`src/rtl/alu_mul_sequencer.sv`:
```
// Shift-add multiplier sequencer: drives the shared ALU while busy to form the low WIDTH bits of op_a*op_b.
// Optional EARLY_EXIT_EN: leave the iteration loop as soon as no multiplier bits remain.
module alu_mul_sequencer #(
    parameter int WIDTH = 32,
    parameter int CNT_W = 6
) (
    input  logic             clk,
    input  logic             reset,
    input  logic             start,
    input  logic [WIDTH-1:0] op_a,
    input  logic [WIDTH-1:0] op_b,
    output logic             busy,
    output logic             done,
    output logic [WIDTH-1:0] product,
    output logic [WIDTH-1:0] alu_a,
    output logic [WIDTH-1:0] alu_b,
    output logic [3:0]       alu_ctl,
    input  logic [WIDTH-1:0] alu_result
);

    typedef enum logic [1:0] {
        S_IDLE,
        S_ADD,
        S_SHIFT,
        S_DONE
    } state_t;

    localparam logic [3:0]       CTL_ADD  = 4'b0010;
    localparam logic [3:0]       CTL_SLL  = 4'b1000;
    localparam logic [CNT_W-1:0] LAST_CNT = CNT_W'(WIDTH - 1);

    state_t           state_q, state_d;
    logic [WIDTH-1:0] acc_q, acc_d;
    logic [WIDTH-1:0] mcand_q, mcand_d;
    logic [WIDTH-1:0] mplr_q, mplr_d;
    logic [CNT_W-1:0] cnt_q, cnt_d;
    logic [WIDTH-1:0] product_q, product_d;
    logic             last_iter;

    // NOTE: every signal written here gets a default first, so no path leaves one unassigned (no latches).
    always_comb begin
        state_d   = state_q;
        acc_d     = acc_q;
        mcand_d   = mcand_q;
        mplr_d    = mplr_q;
        cnt_d     = cnt_q;
        product_d = product_q;
        alu_a     = '0;
        alu_b     = '0;
        alu_ctl   = CTL_ADD;
        busy      = 1'b0;
        done      = 1'b0;
        last_iter = 1'b0;

        case (state_q)
            S_IDLE: begin
                if (start) begin
                    acc_d   = '0;
                    mcand_d = op_a;
                    mplr_d  = op_b;
                    cnt_d   = '0;
                    state_d = op_b[0] ? S_ADD : S_SHIFT;
                end
            end
            S_ADD: begin
                busy    = 1'b1;
                alu_a   = acc_q;
                alu_b   = mcand_q;
                alu_ctl = CTL_ADD;
                acc_d   = alu_result;
                state_d = S_SHIFT;
            end
            S_SHIFT: begin
                busy      = 1'b1;
                alu_a     = mcand_q;
                alu_b     = WIDTH'(1);
                alu_ctl   = CTL_SLL;
                mcand_d   = alu_result;
                mplr_d    = mplr_q >> 1;
                cnt_d     = cnt_q + CNT_W'(1);
                last_iter = (cnt_q == LAST_CNT);
`ifdef EARLY_EXIT_EN
                if (mplr_q[WIDTH-1:1] == '0) begin
                    last_iter = 1'b1;
                end
`endif
                // acc is final once the last shift is reached, so product is valid during DONE.
                if (last_iter) begin
                    state_d   = S_DONE;
                    product_d = acc_q;
                end else begin
                    state_d = mplr_q[1] ? S_ADD : S_SHIFT;
                end
            end
            S_DONE: begin
                done    = 1'b1;
                state_d = S_IDLE;
            end
            default: state_d = S_IDLE;
        endcase
    end

    assign product = product_q;

    // NOTE: sequential state uses non-blocking assignments so all registers update together at the edge.
    always_ff @(posedge clk or posedge reset) begin
        if (reset) begin
            state_q   <= S_IDLE;
            acc_q     <= '0;
            mcand_q   <= '0;
            mplr_q    <= '0;
            cnt_q     <= '0;
            product_q <= '0;
        end else begin
            state_q   <= state_d;
            acc_q     <= acc_d;
            mcand_q   <= mcand_d;
            mplr_q    <= mplr_d;
            cnt_q     <= cnt_d;
            product_q <= product_d;
        end
    end

endmodule

```
`config.mk`:
```
export PLATFORM = asap7
export DESIGN_NAME = alu_mul_sequencer
export DESIGN_NICKNAME = d
export VERILOG_FILES = /design/src/rtl/alu_mul_sequencer.sv
export SDC_FILE = /design/constraint.sdc
export NUM_CORES = 1
export LEC_CHECK = 0
export ABC_AREA = 0
export ABC_CLOCK_PERIOD_IN_PS = 710
export BUFFER_PORTS_ARGS = -buffer_cell BUFx3_ASAP7_75t_R
export CAP_MARGIN = 10
export CORE_MARGIN = 0.75
export CORE_UTILIZATION = 59
export CORNER = BC
export CTS_CLUSTER_DIAMETER = 15
export DETAILED_ROUTE_END_ITERATION = 10
export GPL_ROUTABILITY_DRIVEN = 0
export PLACE_DENSITY = 0.88
export SLEW_MARGIN = 15
export SYNTH_ARGS = -nofsm -noshare
export SYNTH_HDL_FRONTEND = slang
export SYNTH_SLANG_ARGS = --single-unit
```
`constraint.sdc`:
```
# times in ps, capacitances in fF
create_clock -name clk -period 710 [get_ports clk]
set_clock_uncertainty 15 [all_clocks]
set_input_delay 213 -clock clk [delete_from_list [all_inputs] [get_ports clk]]
set_output_delay 213 -clock clk [all_outputs]
set_load 10 [all_outputs]
```
`asap7_excerpts/config.mk`:
```
# From asap7/config.mk (excerpt)
# A value set with ?= is a default, which the design's own settings replace.
export DONT_USE_CELLS          = *x1p*_ASAP7* *xp*_ASAP7*
export DONT_USE_CELLS          += SDF* ICG*
export IO_PLACER_H             ?= M4
export IO_PLACER_V             ?= M5
export PLACE_DENSITY ?= 0.60
export MIN_ROUTING_LAYER       ?= M2
export MIN_CLK_ROUTING_LAYER   ?= M4
export MAX_ROUTING_LAYER       ?= M7
```
`asap7_excerpts/tech.lef`:
```
# From asap7/lef/asap7_tech_1x_201209.lef (excerpt)
LAYER M2
  TYPE ROUTING ;
  DIRECTION HORIZONTAL ;
  WIDTH 0.018 ;
  PITCH 0.045 0.036 ;
END M2
LAYER M3
  TYPE ROUTING ;
  DIRECTION VERTICAL ;
  PITCH 0.036 ;
  WIDTH 0.018 ;
END M3
LAYER M4
  TYPE ROUTING ;
  DIRECTION HORIZONTAL ;
  PITCH 0.048 ;
  WIDTH 0.024 ;
END M4
LAYER M5
  TYPE ROUTING ;
  DIRECTION VERTICAL ;
  PITCH 0.048 ;
  WIDTH 0.024 ;
END M5
LAYER M6
  TYPE ROUTING ;
  DIRECTION HORIZONTAL ;
  PITCH 0.064 ;
  WIDTH 0.032 ;
END M6
LAYER M7
  TYPE ROUTING ;
  DIRECTION VERTICAL ;
  PITCH 0.064 ;
  WIDTH 0.032 ;
  TYPE ROUTING ;
  DIRECTION VERTICAL ;
END M7
# From asap7/lef/asap7sc7p5t_28_R_1x_220121a.lef (excerpt)
SITE asap7sc7p5t
  CLASS CORE ;
  SIZE 0.054 BY 0.270 ;
END asap7sc7p5t
```
`asap7_excerpts/setRC.tcl`:
```
# From asap7/setRC.tcl (excerpt)
# Resistance in kohm and capacitance in fF, per um of wire. Final timing uses extracted values instead.
set_layer_rc -layer M2 -resistance 4.62311E-02 -capacitance 1.84542E-01
set_layer_rc -layer M3 -resistance 3.63251E-02 -capacitance 1.53955E-01
set_layer_rc -layer M4 -resistance 2.03083E-02 -capacitance 1.89434E-01
set_layer_rc -layer M5 -resistance 1.93005E-02 -capacitance 1.71593E-01
set_layer_rc -layer M6 -resistance 1.18619E-02 -capacitance 1.76146E-01
set_layer_rc -layer M7 -resistance 1.25311E-02 -capacitance 1.47030E-01
set_wire_rc -signal -resistance 3.23151E-02 -capacitance 1.73323E-01
set_wire_rc -clock -resistance 5.13971E-02 -capacitance 1.44549E-01
```
`asap7_excerpts/cells.lib`:
```
/* Excerpt of the cell library that the flow read, with its values unchanged. Cells: for some kinds
   of gate, the type with the most instances after synthesis of run 1. Some cells of the worst setup
   path after layout of run 1 are included. Some of that path's arcs have their delay table, with
   only the index points near the path's slews and loads. Of an arc's conditions, only those that
   set its delay on the path are kept. Further tables are examples, with their first few index
   points only. All files have the units and conditions of the first. Other cells, attributes and
   tables are omitted. */
/* asap7/lib/NLDM/asap7sc7p5t_INVBUF_RVT_FF_nldm_220122.lib.gz */
library (asap7sc7p5t_INVBUF_RVT_FF_nldm_211120) {
  delay_model : table_lookup;
  capacitive_load_unit (1,ff);
  leakage_power_unit : "1pW";
  time_unit : "1ps";
  voltage_unit : "1V";
  input_threshold_pct_fall : 50;
  input_threshold_pct_rise : 50;
  nom_temperature : 0;
  nom_voltage : 0.77;
  output_threshold_pct_fall : 50;
  output_threshold_pct_rise : 50;
  slew_lower_threshold_pct_fall : 10;
  slew_lower_threshold_pct_rise : 10;
  slew_upper_threshold_pct_fall : 90;
  slew_upper_threshold_pct_rise : 90;
  operating_conditions (PVT_0P77V_0C) {
    process : 1;
    temperature : 0;
    voltage : 0.77;
  }
  lu_table_template (delay_template_7x7_x1) {
    variable_1 : input_net_transition;
    variable_2 : total_output_net_capacitance;
  }
  cell (INVx1_ASAP7_75t_R) {
    area : 0.04374;
    leakage_power () {
      value : 32.6162;
    }
    pin (Y) {
      direction : output;
      function : "!A";
      timing () {
        related_pin : "A";
        timing_sense : negative_unate;
        timing_type : combinational;
        cell_rise (delay_template_7x7_x1) {
          index_1 ("40, 80, 160");
          index_2 ("0.72, 1.44");
          values ( \
            "11.5826, 15.3862", \
            "15.5679, 20.7902", \
            "21.3729, 28.3053" \
          );
        }
      }
    }
    pin (A) {
      direction : input;
      capacitance : 0.683716;
      rise_capacitance : 0.683678;
      fall_capacitance : 0.683716;
    }
  }
}
/* asap7/lib/NLDM/asap7sc7p5t_OA_RVT_FF_nldm_211120.lib.gz */
library (asap7sc7p5t_OA_RVT_FF_nldm_211120) {
  lu_table_template (delay_template_7x7_x1) {
    variable_1 : input_net_transition;
    variable_2 : total_output_net_capacitance;
  }
  cell (OA21x2_ASAP7_75t_R) {
    area : 0.10206;
    leakage_power () {
      value : 118.393;
    }
    pin (Y) {
      direction : output;
      function : "(A1 * B) + (A2 * B)";
    }
    pin (A1) {
      direction : input;
      capacitance : 0.618357;
      rise_capacitance : 0.61012;
      fall_capacitance : 0.618357;
    }
    pin (A2) {
      direction : input;
      capacitance : 0.64849;
      rise_capacitance : 0.64849;
      fall_capacitance : 0.648421;
    }
    pin (B) {
      direction : input;
      capacitance : 0.636321;
      rise_capacitance : 0.636321;
      fall_capacitance : 0.629252;
    }
  }
  cell (OAI22x1_ASAP7_75t_R) {
    area : 0.1458;
    pin (Y) {
      direction : output;
      function : "(!A1 * !A2) + (!B1 * !B2)";
      timing () {
        related_pin : "A2";
        timing_sense : negative_unate;
        timing_type : combinational;
        when : "(!A1 * B1 * !B2)";
        cell_rise (delay_template_7x7_x1) {
          index_1 ("160, 320");
          index_2 ("0.72, 1.44");
          values ( \
            "25.7618, 30.9559", \
            "36.1293, 42.7219" \
          );
        }
      }
    }
    pin (A1) {
      direction : input;
      capacitance : 1.19764;
      rise_capacitance : 1.18129;
      fall_capacitance : 1.19764;
    }
    pin (A2) {
      direction : input;
      capacitance : 1.33519;
      rise_capacitance : 1.33519;
      fall_capacitance : 1.33423;
    }
    pin (B1) {
      direction : input;
      capacitance : 1.10439;
      rise_capacitance : 1.10301;
      fall_capacitance : 1.10439;
    }
    pin (B2) {
      direction : input;
      capacitance : 1.24926;
      rise_capacitance : 1.24926;
      fall_capacitance : 1.23281;
    }
  }
}
/* asap7/lib/NLDM/asap7sc7p5t_SIMPLE_RVT_FF_nldm_211120.lib.gz */
library (asap7sc7p5t_SIMPLE_RVT_FF_nldm_250407) {
  lu_table_template (delay_template_7x7) {
    variable_1 : input_net_transition;
    variable_2 : total_output_net_capacitance;
  }
  cell (AND2x2_ASAP7_75t_R) {
    area : 0.08748;
    pin (Y) {
      direction : output;
      function : "(A * B)";
      timing () {
        related_pin : "A";
        timing_sense : positive_unate;
        timing_type : combinational;
        cell_rise (delay_template_7x7) {
          index_1 ("10, 20, 40");
          index_2 ("23.04, 46.08");
          values ( \
            "45.7243, 76.1816", \
            "47.51, 77.9639", \
            "50.2666, 80.7151" \
          );
        }
      }
    }
    pin (A) {
      direction : input;
      capacitance : 0.565527;
      rise_capacitance : 0.565527;
      fall_capacitance : 0.554236;
    }
    pin (B) {
      direction : input;
      capacitance : 0.577011;
      rise_capacitance : 0.576139;
      fall_capacitance : 0.577011;
    }
  }
}
/* asap7/lib/NLDM/asap7sc7p5t_SEQ_RVT_FF_nldm_220123.lib */
library (asap7sc7p5t_SEQ_RVT_FF_nldm_220123) {
  lu_table_template (delay_template_7x7) {
    variable_1 : input_net_transition;
    variable_2 : total_output_net_capacitance;
  }
  power_lut_template (passive_power_template_7x1) {
    variable_1 : input_transition_time;
  }
  cell (DFFASRHQNx1_ASAP7_75t_R) {
    area : 0.37908;
    leakage_power () {
      value : 190.671;
    }
    pin (QN) {
      direction : output;
      function : "IQN";
      timing () {
        related_pin : "CLK";
        timing_sense : non_unate;
        timing_type : rising_edge;
        cell_fall (delay_template_7x7) {
          index_1 ("10, 20");
          index_2 ("11.52, 23.04");
          values ( \
            "73.4601, 101.169", \
            "76.2625, 103.966" \
          );
        }
      }
    }
    pin (CLK) {
      direction : input;
      capacitance : 0.503152;
      rise_capacitance : 0.503152;
      fall_capacitance : 0.502958;
      internal_power () {
        when : "(!D * !RESETN * !SETN * !QN)";
        rise_power (passive_power_template_7x1) {
          index_1 ("5, 10, 20");
          values ( \
            "0.3345, 0.32966, 0.324972" \
          );
        }
      }
    }
    pin (D) {
      direction : input;
      capacitance : 0.623429;
      rise_capacitance : 0.623429;
      fall_capacitance : 0.620511;
    }
    pin (RESETN) {
      direction : input;
      capacitance : 0.802909;
      rise_capacitance : 0.802909;
      fall_capacitance : 0.800303;
    }
    pin (SETN) {
      direction : input;
      capacitance : 1.16446;
      rise_capacitance : 1.16211;
      fall_capacitance : 1.16446;
    }
    ff (IQN,IQNN) {
      clear : "!SETN";
      clocked_on : "CLK";
      next_state : "!D";
      preset : "!RESETN";
    }
  }
}
```
# [Word-level counts from Yosys, hierarchy flattened]
# Index checks and enable logic that the tools add are counted.
[word_totals] ff_bits=136 inputBits=99 output_inout_bits=102 elab_cells=37
[classes] addsub=1 eq_ne=5 n_mux=18 n_reduce_logical=7
[op_table] op="32-bit case mux with 2 select lines" count=5
[op_table] op="32-bit two-way mux" count=3
[op_table] op="6-bit case mux with 2 select lines" count=1
[op_table] op="2-bit two-way mux" count=4
[op_table] op="2-bit case mux with 4 select lines" count=1
[op_table] op="6-bit by 1-bit adder with 6-bit output, second input constant" count=1
[op_table] op="6-bit by 5-bit == test with 1-bit output, second input constant" count=1
[op_table] op="6-bit two-way mux" count=1
[op_table] op="2-bit AND reduction" count=3
[op_table] op="2-bit == test, second input constant" count=2
[op_table] op="4-bit two-way mux" count=1
[op_table] op="2-bit nonzero test" count=2
[op_table] op="2-bit by 1-bit == test with 1-bit output, second input constant" count=1
[op_table] op="2-bit zero test" count=1
[op_table] op="1-bit two-way mux" count=2
[op_table] op="2-bit inequality test, second input constant" count=1
[op_table] op="2-bit OR reduction" count=1

# [Longest topological paths before layout]
# Gate-level depths: netlist of run 1.
[depth] depth_word=3 mapped_depth=7 mapped_depth_nobuf=5

# [Least setup slack after synthesis of run 1]
# OpenSTA, ideal clock, no wires.
[synth_path] path_kind="flip-flop to output port" from="reg state_q[1]" to="out busy" arrival_time_ps=199.3 t_required_ps=482.0 path_slack_ps=282.7 path_stages_with_launch=7 path_buffers=2 path_cell_list="DFFASRHQNx1 -> INVx1 -> AND2x2 -> INVx1 -> BUFx2 -> BUFx3 -> NAND2x1"
[synth_via] elab_chain_cells=3 elab_cells_between_ends=4 cone_classes="eq/ne (2); mux (1); reduce/logical (1)"
[synth_rtl] element="from (decl)" line_no="32" text="state_t state_q, state_d;"
[synth_rtl] element="from (signal assigned)" line_no="115" text="state_q <= state_d;"
[synth_rtl] element="2-bit == test / 2-bit by 1-bit == test with 1-bit output (equally long branches)" line_no="55" text="case (state_q)"
[synth_rtl] element="2-bit OR reduction (no source line) (*)"
[synth_rtl] element="1-bit two-way mux (*)" line_no="55"
[synth_rtl] element="to (decl)" line_no="12" text="output logic busy,"
# Mark *: on every way between the ends. The rest lies on a longest branch, timed or not.

# [Final worst setup path of run 1]
[layout_path] from="reg state_q[1]" to="out alu_a[30]"
[layout_via] elab_chain_cells=2 elab_cells_between_ends=3 cone_classes="eq/ne (2); mux (1)"
[layout_rtl] element="2-bit == test / 2-bit by 1-bit == test with 1-bit output (equally long branches)" line_no="55"
[layout_rtl] element="32-bit case mux with 2 select lines (*)" line_no="55"
[layout_rtl] element="to (decl)" line_no="15" text="output logic [WIDTH-1:0] alu_a,"
# Marks and branches as above.

# [Use of the excerpt's cells after synthesis of run 1]
[synth_cell_usage] lib_cell="DFFASRHQNx1" count=135 total_area_um2=51.176
[synth_cell_usage] lib_cell="INVx1" count=100 total_area_um2=4.374
[synth_cell_usage] lib_cell="OA21x2" count=72 total_area_um2=7.348
[synth_cell_usage] lib_cell="OAI22x1" count=33 total_area_um2=4.811
[synth_cell_usage] lib_cell="AND2x2" count=1 total_area_um2=0.087
[synth_cell_usage] lib_cell="other types (18)" count=380 total_area_um2=35.808
[synth_cell_usage] lib_cell="total" count=721 total_area_um2=103.605

# [Slew, load and delay along the final worst setup path of run 1]
# Extracted parasitics: loads include the wires, and delays are computed at the effective capacitance, not at the whole load.
[layout_launch] path_kind="flip-flop to output port" launch_clock_arrival_ps=60.9
[layout_path_arcs] lib_cell="DFFASRHQNx1" pins="CLK -> QN" edge_in_out="rise -> fall" input_wire_delay_ps=0.0 input_transition_ps=11.8 load_cap_fF=21.90 cell_delay_ps=95.4
[layout_path_arcs] lib_cell="INVx1" pins="A -> Y" edge_in_out="fall -> rise" input_wire_delay_ps=1.2 input_transition_ps=126.7 load_cap_fF=1.36 cell_delay_ps=24.5
[layout_path_arcs] lib_cell="AND2x2" pins="A -> Y" edge_in_out="rise -> rise" input_wire_delay_ps=0.0 input_transition_ps=30.3 load_cap_fF=29.70 cell_delay_ps=51.8
[layout_path_arcs] lib_cell="INVx2" pins="A -> Y" edge_in_out="rise -> fall" input_wire_delay_ps=5.1 input_transition_ps=102.0 load_cap_fF=25.68 cell_delay_ps=58.4
[layout_path_arcs] lib_cell="BUFx6f" pins="A -> Y" edge_in_out="fall -> fall" input_wire_delay_ps=1.2 input_transition_ps=87.6 load_cap_fF=58.70 cell_delay_ps=34.2
[layout_path_arcs] lib_cell="OAI22x1" pins="A2 -> Y" edge_in_out="fall -> rise" input_wire_delay_ps=51.5 input_transition_ps=165.2 load_cap_fF=0.88 cell_delay_ps=27.2
[layout_path_arcs] lib_cell="BUFx3" pins="A -> Y" edge_in_out="rise -> rise" input_wire_delay_ps=0.1 input_transition_ps=36.7 load_cap_fF=10.18 cell_delay_ps=27.1
[layout_capture] arrival_time_ps=439.5 t_required_ps=482.0 path_slack_ps=42.5

==> results_dict.tcl, run 1 <==
set metrics [dict create \
    status "complete, no violations" \
    slowest_cell_on_crit_path "DFFASRHQNx1_ASAP7_75t_R" \
    cp-start-kind "register" \
    worst-slew-pin-transition_ps 237.1 \
    grt_pass1_wl_mm 3.520 \
    cts_clock_pin_slew_for_the_worst_setup_and_hold_paths_ps 12 \
    sw_frac_of_total_pct 47.23 \
    quantity_of_hold_fixing_buffers_added_after_cts 0 \
    arrival_time_at_the_worst_endpoint_ps 439 \
    final_max_slew_viol_count 0 \
    r2r_cells 6 \
    crit_path_cell_trace "INVx1 -> AND2x2 -> INVx2 -> BUFx6f -> OAI22x1 -> BUFx3" \
    port_buffers 198 \
    synth.top_cells.by_count "DFFASRHQNx1_ASAP7_75t_R, INVx1_ASAP7_75t_R, OA21x2_ASAP7_75t_R" \
    stdcell_area_um2 131.2 \
    grt_overflow_total 0 \
    setup.worst_path.end_class "output port" \
    preCtsSetupSlack_ps 142.0 \
    die_x_um 14.75 \
    synth.largest_area_cell "DFFASRHQNx1_ASAP7_75t_R" \
    crit_fanout 50 \
    nFillCells 871 \
    clock_latency_ps 61 \
    die_area_um2 217.6 \
    ir_drop_uv 4696 \
    seq_area_um2 51.18 \
    post-cts-setup-buffers 0 \
    cts_resized 0 \
    floorplan.io_pins 201 \
    synthDistinctLibCells 23 \
    worst_ep_required_time_ps 482 \
    multiInputGateArea_um2 42.65 \
    synth_most_common_cell "DFFASRHQNx1_ASAP7_75t_R" \
    max-cap-violations 0 \
    drc_markers 0 \
    grt_setup_unrepaired "false" \
    final_net_count 1118 \
    post_drt_wl_per_cell_um 1.973 \
    ys_ff_latch 135 \
    dp_hpwl_mm 1.537 \
    yosysWarningCount 1 \
    p_switching_mw 0.8525 \
    detailed_place.area_um2 126.0 \
    power.sequential.fraction_pct 30.0 \
    finalCriticalPeriod_ps 667.5 \
    drt_iter0_drc 276 \
    hold_slack_ps 24.59 \
    power_per_cell_area_nw_per_um2 13760 \
    yosysSeqAreaShare_pct 49.39 \
    worst_slew_margin_rel_pct 25.92 \
    synth_top_area_share_pct 49.39 \
    floorplan.initialDensity_pct 60.42 \
    drtPass1Iterations 4 \
    drt_wl_total_mm 2.226 \
    h-tree-depth 4 \
    internal-power_mw 0.9523 \
    final_cells 1128 \
    achievable-frequency_mhz 1498 \
    worstHoldPathCells 1 \
    rows 48 \
    synthCells 721 \
    cts_tree "built" \
    finalSetupViolCount 0 \
    netlist_top_cells_area "DFFASRHQNx1_ASAP7_75t_R, OA21x2_ASAP7_75t_R, NAND2x1_ASAP7_75t_R" \
    n_antenna_cell 0 \
    area_growth_syn_to_layout_pct 26.60 \
    cts.path.max_buffers 2 \
    critPathKind "reg2out" \
    synth_top_flop_cell "DFFASRHQNx1_ASAP7_75t_R" \
    mappedNetlistArea_um2 103.6 \
    ant_nets 0 \
    min-delay-path-class "reg2reg" \
    numCtsBuffers 17 \
    number_of_global_route_vias_before_repair 7186 \
    power.clock.fraction_pct 16.0 \
    clock_sink_count 135 \
    finalWorstSetupSlack_ps 42.51 \
    share_comb_of_total_power_pct 54.0 \
    report.power.total_mw 1.805 \
    finalCoreUtilization_pct 76.50 \
    fp.coreArea_um2 171.5 \
    largest_net_degree_at_the_start_of_global_routing 67 \
    period_utilization_pct 94.01 \
    dpl.cell_count 1096 \
    fp.dieH_um 14.75 \
    finalHoldViolCount 0 \
    slowest_delay_ps 95 \
    via_per_inst 6.991 \
    total_negative_setup_slacks_ps 0 \
    grt_use_total_pct 12.74 \
    async_flop_share_pct 100.0 \
    clk_root_buffer_cell "BUFx4_ASAP7_75t_R" \
    total_leakage_power_nw 64.30 \
    final_layout_size_suffix_gt1_share_pct 34.01 \
    via_count 7886 \
    syn_avg_cell_area_um2 0.1437 \
]
worst max-delay path: cells and delay by family (launching register included):
family                 cells  cell delay [ps]
AOI/OAI and AO/OA          1               27
buffers and inverters      4              144
DFF                        1               95
and+or+nand+nor            1               52
routing by layer:
layer / vias to the layer above / track usage, % / wire, µm
M3: 648 / 25.01 / 1103
M5: 0 / 4.601 / 119
M1: 2910 / - / -
M6: 0 / 0 / 0
M4: 139 / 3.275 / 289
M2: 4189 / 29.99 / 713
M7: - / 0 / 0
final timing paths:
path,startpoint,to,slack [ps]
worst max-delay path,state_q[1],alu_a[30],43
worst min-delay path,mplr_q[14],mplr_q[14],25
worst max register to register,state_q[1],mcand_q[1],314
worst min register to register,mplr_q[14],mplr_q[14],25
max in group asynchronous,reset,mcand_q[1],424
min in group asynchronous,reset,mcand_q[23],147
logic make-up after synthesis:
family,count (synthesis),synth area share [%]
AO/OA/AOI/OAI,243,26.26
AND/OR/NAND/NOR,175,14.83
buffers and inverters,166,9.429
flip-flops,135,49.39
other,2,0.08444
power groups by stage:
stage | sequential [mW] | clock (mW) | combinational [mW]
5_1_grt | 0.548 | 0.300 | 1.00
2_1_floorplan | 0.524 | 0 | 0.824
3_5_place_dp | 0.546 | 0 | 0.967
3_3_place_gp | 0.546 | 0 | 0.955
4_1_cts | 0.541 | 0.291 | 0.968
6_report | 0.542 | 0.289 | 0.974
state kept, by name, summed over array words and instances, names as in the netlist:
register,flops
product,32
acc_q,32
mcand_q,32
cnt_q,6
state_q,2
mplr_q,31
cell type report:
type,instances,share of cell area (%)
clock buffers,19,2.924
repair buffers,210,14.45
clock inverters,13,1.023
well taps,96,2.134
multi-input cells,418,32.51
flip-flops and latches,135,39.02
inverters,100,3.368
tie cells,137,4.569
layout by cell type, fill, tap and decap left out:
cell type                 instances
NOR2x1_ASAP7_75t_R               34
BUFx4_ASAP7_75t_R                 1
BUFx12_ASAP7_75t_R                2
OAI22x1_ASAP7_75t_R              33
AO21x1_ASAP7_75t_R               36
INVx4_ASAP7_75t_R                 6
AND3x1_ASAP7_75t_R               34
OR4x1_ASAP7_75t_R                 1
AND2x2_ASAP7_75t_R                1
CKINVDCx5p33_ASAP7_75t_R          1
AO32x1_ASAP7_75t_R               32
OAI21x1_ASAP7_75t_R               6
BUFx10_ASAP7_75t_R               16
AOI21x1_ASAP7_75t_R              33
TIEHIx1_ASAP7_75t_R             135
TIELOx1_ASAP7_75t_R               2
OR5x1_ASAP7_75t_R                 1
NAND2x2_ASAP7_75t_R               1
OR4x2_ASAP7_75t_R                 1
OA21x2_ASAP7_75t_R               72
INVx5_ASAP7_75t_R                 2
BUFx16f_ASAP7_75t_R               2
BUFx3_ASAP7_75t_R               206
INVx1_ASAP7_75t_R                98
NAND2x1_ASAP7_75t_R              68
DFFASRHQNx1_ASAP7_75t_R         135
OR2x2_ASAP7_75t_R                 1
OR3x1_ASAP7_75t_R                33
INVx2_ASAP7_75t_R                 1
INVx3_ASAP7_75t_R                 5
OA211x2_ASAP7_75t_R              31
BUFx6f_ASAP7_75t_R                2
(Power assumes the default switching activity.)
==> inputs of run 2 (changes only) <==
--- a/config.mk
+++ b/config.mk
@@ -7,7 +7,7 @@
 export LEC_CHECK = 0
 export ABC_AREA = 0
 export ABC_CLOCK_PERIOD_IN_PS = 710
-export BUFFER_PORTS_ARGS = -buffer_cell BUFx3_ASAP7_75t_R
+export BUFFER_PORTS_ARGS = -buffer_cell BUFx2_ASAP7_75t_R
 export CAP_MARGIN = 10
 export CORE_MARGIN = 0.75
 export CORE_UTILIZATION = 59
==> run 2 against run 1 <==
  * Critical path depth fell by 1
  * Clock power up 7%
  * Utilization fell by 1.6 points
  * Combinational power shrank 2%
  * Fmax up 11%
  * Wire length down 0.54%
  * Register-to-register slack about the same
  * Via count up 1.5%
==> results_dict.tcl, run 2 (synthesis results as in run 1) <==
set metrics [dict create \
    max-cap-violations 0 \
    grt_overflow_total 0 \
    period_utilization_pct 84.46 \
    drtPass1Iterations 4 \
    via_per_inst 7.099 \
    arrival_time_at_the_worst_endpoint_ps 372 \
    final_common_cell "BUFx2_ASAP7_75t_R" \
    critPathKind "reg2out" \
    power.sequential.fraction_pct 29.6 \
    worst_r2r_endpoint "product[25]" \
    final_layout_size_suffix_gt1_share_pct 34.04 \
    share_comb_of_total_power_pct 53.3 \
    total_negative_setup_slacks_ps 0 \
    largest_net_degree_at_the_start_of_global_routing 73 \
    final_net_count 1117 \
    ir_drop_uv 4211 \
    finalHoldViolCount 0 \
    cts_clock_pin_slew_for_the_worst_setup_and_hold_paths_ps 12 \
    floorplan.initialDensity_pct 60.42 \
    port_buffers 198 \
    number_of_global_route_vias_before_repair 7284 \
    worst-slew-pin-transition_ps 273.4 \
    die_x_um 14.75 \
    hold_slack_ps 24.71 \
    floorplan.io_pins 201 \
    post_drt_wl_per_cell_um 1.965 \
    final_cells 1127 \
    power.clock.fraction_pct 17.1 \
    n_antenna_cell 0 \
    cts_resized 0 \
    finalCriticalPeriod_ps 599.7 \
    worst_ep_required_time_ps 482 \
    via_count 8001 \
    cp-start-kind "register" \
    finalWorstSetupSlack_ps 110.3 \
    setup.worst_path.end_class "output port" \
    finalSetupViolCount 0 \
    preCtsSetupSlack_ps 187.5 \
    worst_slew_margin_rel_pct 14.57 \
    clock_latency_ps 62 \
    total_leakage_power_nw 59.57 \
    grt_setup_unrepaired "false" \
    fp.dieH_um 14.75 \
    numCtsBuffers 17 \
    quantity_of_hold_fixing_buffers_added_after_cts 0 \
    drt_wl_total_mm 2.214 \
    clk_root_buffer_cell "BUFx4_ASAP7_75t_R" \
    grt_use_total_pct 12.53 \
    dp_hpwl_mm 1.491 \
    die_area_um2 217.6 \
    achievable-frequency_mhz 1668 \
    dpl.cell_count 1095 \
    worstHoldPathCells 1 \
    finalCoreUtilization_pct 74.86 \
    drt_iter0_drc 221 \
    r2r_cells 6 \
    crit_fanout 68 \
    drc_markers 0 \
    internal-power_mw 0.9529 \
    stdcell_area_um2 128.4 \
    report.power.total_mw 1.800 \
    cts_tree "built" \
    critPathLaunch "state_q[1]" \
    nFillCells 854 \
    crit_end "alu_a[25]" \
    critical_path.reg2reg.startpoint "state_q[0]" \
    rows 48 \
    area_growth_syn_to_layout_pct 23.90 \
    grt_pass1_wl_mm 3.498 \
    rrSetupSlack_ps 313 \
    clock_sink_count 135 \
    status "complete, no violations" \
    min-delay-path-class "reg2reg" \
    fp.coreArea_um2 171.5 \
    h-tree-depth 4 \
    cts.path.max_buffers 2 \
    p_switching_mw 0.8467 \
    power_per_cell_area_nw_per_um2 14020 \
    post-cts-setup-buffers 0 \
    sw_frac_of_total_pct 47.05 \
    detailed_place.area_um2 123.0 \
    most-common-layout-cells "BUFx2_ASAP7_75t_R, DFFASRHQNx1_ASAP7_75t_R, TIEHIx1_ASAP7_75t_R" \
    ant_nets 0 \
    final_max_slew_viol_count 0 \
]
## run 2: cell types whose count changed in the layout (fill, tap and decap cells not counted)
cell,change
INVx5_ASAP7_75t_R,-1
BUFx3_ASAP7_75t_R,-199
BUFx8_ASAP7_75t_R,+3
CKINVDCx5p33_ASAP7_75t_R,-1
BUFx2_ASAP7_75t_R,+198
INVx2_ASAP7_75t_R,+1
BUFx12_ASAP7_75t_R,+1
INVx4_ASAP7_75t_R,-2
INVx1_ASAP7_75t_R,-1
## run 2: area by class of cell
class	count	area (µm²)	share of cell area [%]
Inverter	100	4.432	3.453
Tie cell	137	5.992	4.668
Tap cell	96	2.799	2.181
Clock buffer	23	4.593	3.578
Timing Repair Buffer	209	15.98	12.45
Sequential cell	135	51.18	39.87
Clock inverter	9	0.7436	0.5793
Multi-Input combinational cell	418	42.65	33.22
## run 2: layer usage
metal  track usage [%]  routed length [µm]
M2               29.31                 712
M3               24.94                1092
M4               3.033                 293
M5               4.485                 115
M6                   0                   0
M7                   0                   0
## run 2: worst min-delay path by stage
| stage | start | end | slack [ps] |
|---|---|---|---|
| after global routing | mplr_q[9] | mplr_q[9] | 25 |
| after floorplan | mplr_q[30] | mplr_q[30] | 23 |
| after global placement | mplr_q[15] | mplr_q[15] | 24 |
| after CTS | mplr_q[15] | mplr_q[15] | 25 |
| final | mplr_q[26] | mplr_q[26] | 25 |
| after detailed placement | mplr_q[6] | mplr_q[6] | 24 |
## run 2: critical path: stages (launching register included)
cell and delay, ps:
DFFASRHQNx1_ASAP7_75t_R 43, BUFx3_ASAP7_75t_R 52, NAND2x2_ASAP7_75t_R 91, BUFx6f_ASAP7_75t_R 41
OAI22x1_ASAP7_75t_R 15, BUFx2_ASAP7_75t_R 28
## run 2: power groups by stage
stage               clock network (mW)  registers [mW]  logic [mW]
finish                           0.308           0.533       0.959
global route                     0.318           0.539       0.987
CTS                              0.309           0.532       0.948
detailed placement                   0           0.537       0.945
global placement                     0           0.536       0.936
floorplan                            0           0.524       0.824
==> inputs of run 3 (changes only) <==
--- a/config.mk
+++ b/config.mk
@@ -6,16 +6,16 @@
 export NUM_CORES = 1
 export LEC_CHECK = 0
 export ABC_AREA = 0
-export ABC_CLOCK_PERIOD_IN_PS = 710
+export ABC_CLOCK_PERIOD_IN_PS = 560
 export BUFFER_PORTS_ARGS = -buffer_cell BUFx2_ASAP7_75t_R
 export CAP_MARGIN = 10
 export CORE_MARGIN = 0.75
-export CORE_UTILIZATION = 59
+export CORE_UTILIZATION = 55
 export CORNER = BC
 export CTS_CLUSTER_DIAMETER = 15
 export DETAILED_ROUTE_END_ITERATION = 10
 export GPL_ROUTABILITY_DRIVEN = 0
-export PLACE_DENSITY = 0.88
+export PLACE_DENSITY = 0.83
 export SLEW_MARGIN = 15
 export SYNTH_ARGS = -nofsm -noshare
 export SYNTH_HDL_FRONTEND = slang
==> constraint.sdc (replaced) <==
# times in ps, capacitances in fF
create_clock -name clk -period 560 [get_ports clk]
set_clock_uncertainty 15 [all_clocks]
set_input_delay 168 -clock clk [delete_from_list [all_inputs] [get_ports clk]]
set_output_delay 168 -clock clk [all_outputs]
set_load 10 [all_outputs]
==> run 3 against run 2 <==
  * Highest routed layer unchanged
  * Global-route usage shrank 0.43 points
  * Flip-flop and latch count did not move
  * Utilization shrank 5.6 points
  * Combinational power increased by 24%
  * Die area increased by 6.5%
  * Final area is 0.15% lower
  * Sequential power up 28%
  * Largest power group unchanged
  * Sequential share of layout area grew 0.059 points
  * Clock power grew 25%
  * Critical endpoint is now alu_a[9]
  * Clock-buffer cell count unchanged
  * Hold slack got worse by 0.41 ps
==> results_dict.tcl, run 3 (synthesis results as in run 1) <==
set metrics [dict create \
    status "complete, no violations" \
    ant_nets 0 \
    final_max_slew_viol_count 0 \
    via_count 8016 \
    drtPass1Iterations 4 \
    cts_tree "built" \
    max-cap-violations 0 \
    finalHoldViolCount 0 \
    cp-start-kind "register" \
    port_buffers 198 \
    n_antenna_cell 0 \
    m2_track_demand_over_resource_pct 28.14 \
    fp.dieH_um 15.22 \
    quantity_of_hold_fixing_buffers_added_after_cts 0 \
    most-common-layout-cells "BUFx2_ASAP7_75t_R, DFFASRHQNx1_ASAP7_75t_R, TIEHIx1_ASAP7_75t_R" \
    drt_wl_total_mm 2.263 \
    cts_resized 0 \
    largest_net_degree_at_the_start_of_global_routing 99 \
    grt_use_total_pct 12.11 \
    via_per_inst 7.081 \
    min-delay-path-class "reg2reg" \
    report.power.total_mw 2.258 \
    floorplan.initialDensity_pct 55.95 \
    power_per_cell_area_nw_per_um2 17620 \
    dp_hpwl_mm 1.532 \
    crit_fanout 39 \
    final_layout_size_suffix_gt1_share_pct 34.11 \
    finalCoreUtilization_pct 69.22 \
    nFillCells 1013 \
    fp.coreArea_um2 185.2 \
    worst_slew_margin_rel_pct 21.68 \
    final_cells 1132 \
    period_utilization_pct 89.48 \
    die_area_um2 231.8 \
    die_x_um 15.22 \
    final_net_count 1118 \
    final_common_cell "BUFx2_ASAP7_75t_R" \
    number_of_global_route_vias_before_repair 7406 \
    cts_clock_pin_slew_for_the_worst_setup_and_hold_paths_ps 11 \
    numCtsBuffers 17 \
    total_negative_setup_slacks_ps 0 \
    global_route.usage.m4_pct 3.242 \
    cts.path.max_buffers 2 \
    arrival_time_at_the_worst_endpoint_ps 318 \
    finalSetupViolCount 0 \
    grt_overflow_total 0 \
    finalCriticalPeriod_ps 501.1 \
    use_m3_pct 23.83 \
    setup.worst_path.end_class "output port" \
    worst-slew-pin-transition_ps 250.6 \
    dpl.cell_count 1100 \
    clock_sink_count 135 \
    grt_setup_unrepaired "false" \
    drt_iter0_drc 231 \
    achievable-frequency_mhz 1996 \
    area_growth_syn_to_layout_pct 23.71 \
    clock_latency_ps 62 \
    grt_pass1_wl_mm 3.606 \
    h-tree-depth 4 \
    total_leakage_power_nw 59.25 \
    global_route.peak_usage_layer "M2" \
    post_drt_wl_per_cell_um 1.999 \
    floorplan.io_pins 201 \
    worst_ep_required_time_ps 377 \
    clk_root_buffer_cell "BUFx4_ASAP7_75t_R" \
    rows 50 \
    ir_drop_uv 5199 \
    critPathKind "reg2out" \
    post-cts-setup-buffers 0 \
    drc_markers 0 \
]
## run 3: cell count changes in the layout (fill, tap and decap cells not counted)
cell                 change
BUFx8_ASAP7_75t_R        +1
BUFx12_ASAP7_75t_R       -1
BUFx6f_ASAP7_75t_R       +2
BUFx3_ASAP7_75t_R        +1
INVx3_ASAP7_75t_R        -1
BUFx16f_ASAP7_75t_R      -2
INVx4_ASAP7_75t_R        +1
## run 3: cell type report
cell class / instances / area [µm²] / share of cell area [%]
Timing Repair Buffer: 210 / 15.72 / 12.26
Clock buffer: 23 / 4.534 / 3.538
Sequential cell: 135 / 51.18 / 39.93
Tie cell: 137 / 5.992 / 4.675
Multi-Input combinational cell: 418 / 42.65 / 33.27
Clock inverter: 9 / 0.7582 / 0.5915
Inverter: 100 / 4.432 / 3.458
Tap cell: 100 / 2.916 / 2.275
## run 3: path summary, 6_finish.rpt
path | startpoint | to | slack [ps] | cells past startpoint
min in group asynchronous | reset | mplr_q[24] | 119 | 2
max | state_q[1] | alu_a[9] | 59 | 7
min | mplr_q[28] | mplr_q[28] | 24 | 1
min reg2reg | mplr_q[28] | mplr_q[28] | 24 | 1
max in group asynchronous | reset | mcand_q[7] | 306 | 3
max reg2reg | state_q[0] | product[21] | 192 | 5
## run 3: stage by stage
stage	setup slack (ps)	instance area, µm²	hold WS [ps]
2_1_floorplan	125.3	109.5	22.91
3_3_place_gp	128.6	122.9	23.94
3_5_place_dp	127.2	122.9	24.31
4_1_cts	61.14	128.2	24.52
5_1_grt	46.56	128.2	25.38
6_report	58.90	128.2	24.30
## run 3: critical path, stage by stage (launching register included)
cell                     delay (ps)
DFFASRHQNx1_ASAP7_75t_R          50
INVx1_ASAP7_75t_R                 9
BUFx3_ASAP7_75t_R                39
AND2x2_ASAP7_75t_R               31
INVx2_ASAP7_75t_R                29
BUFx3_ASAP7_75t_R                40
OAI22x1_ASAP7_75t_R              15
BUFx2_ASAP7_75t_R                29
## run 3: power by group
| part | switching, mW | internal [mW] |
|---|---|---|
| sequential | 0.153 | 0.529 |
| combinational | 0.764 | 0.426 |
| clock | 0.153 | 0.233 |
## run 3: metal layers
metal	part of all wire [%]	routed length [µm]	vias to the layer above
M7	0	0	-
M3	49	1112	631
M6	0	0	0
M5	5.4	122	0
M1	-	-	2910
M2	34	760	4339
M4	12	266	136
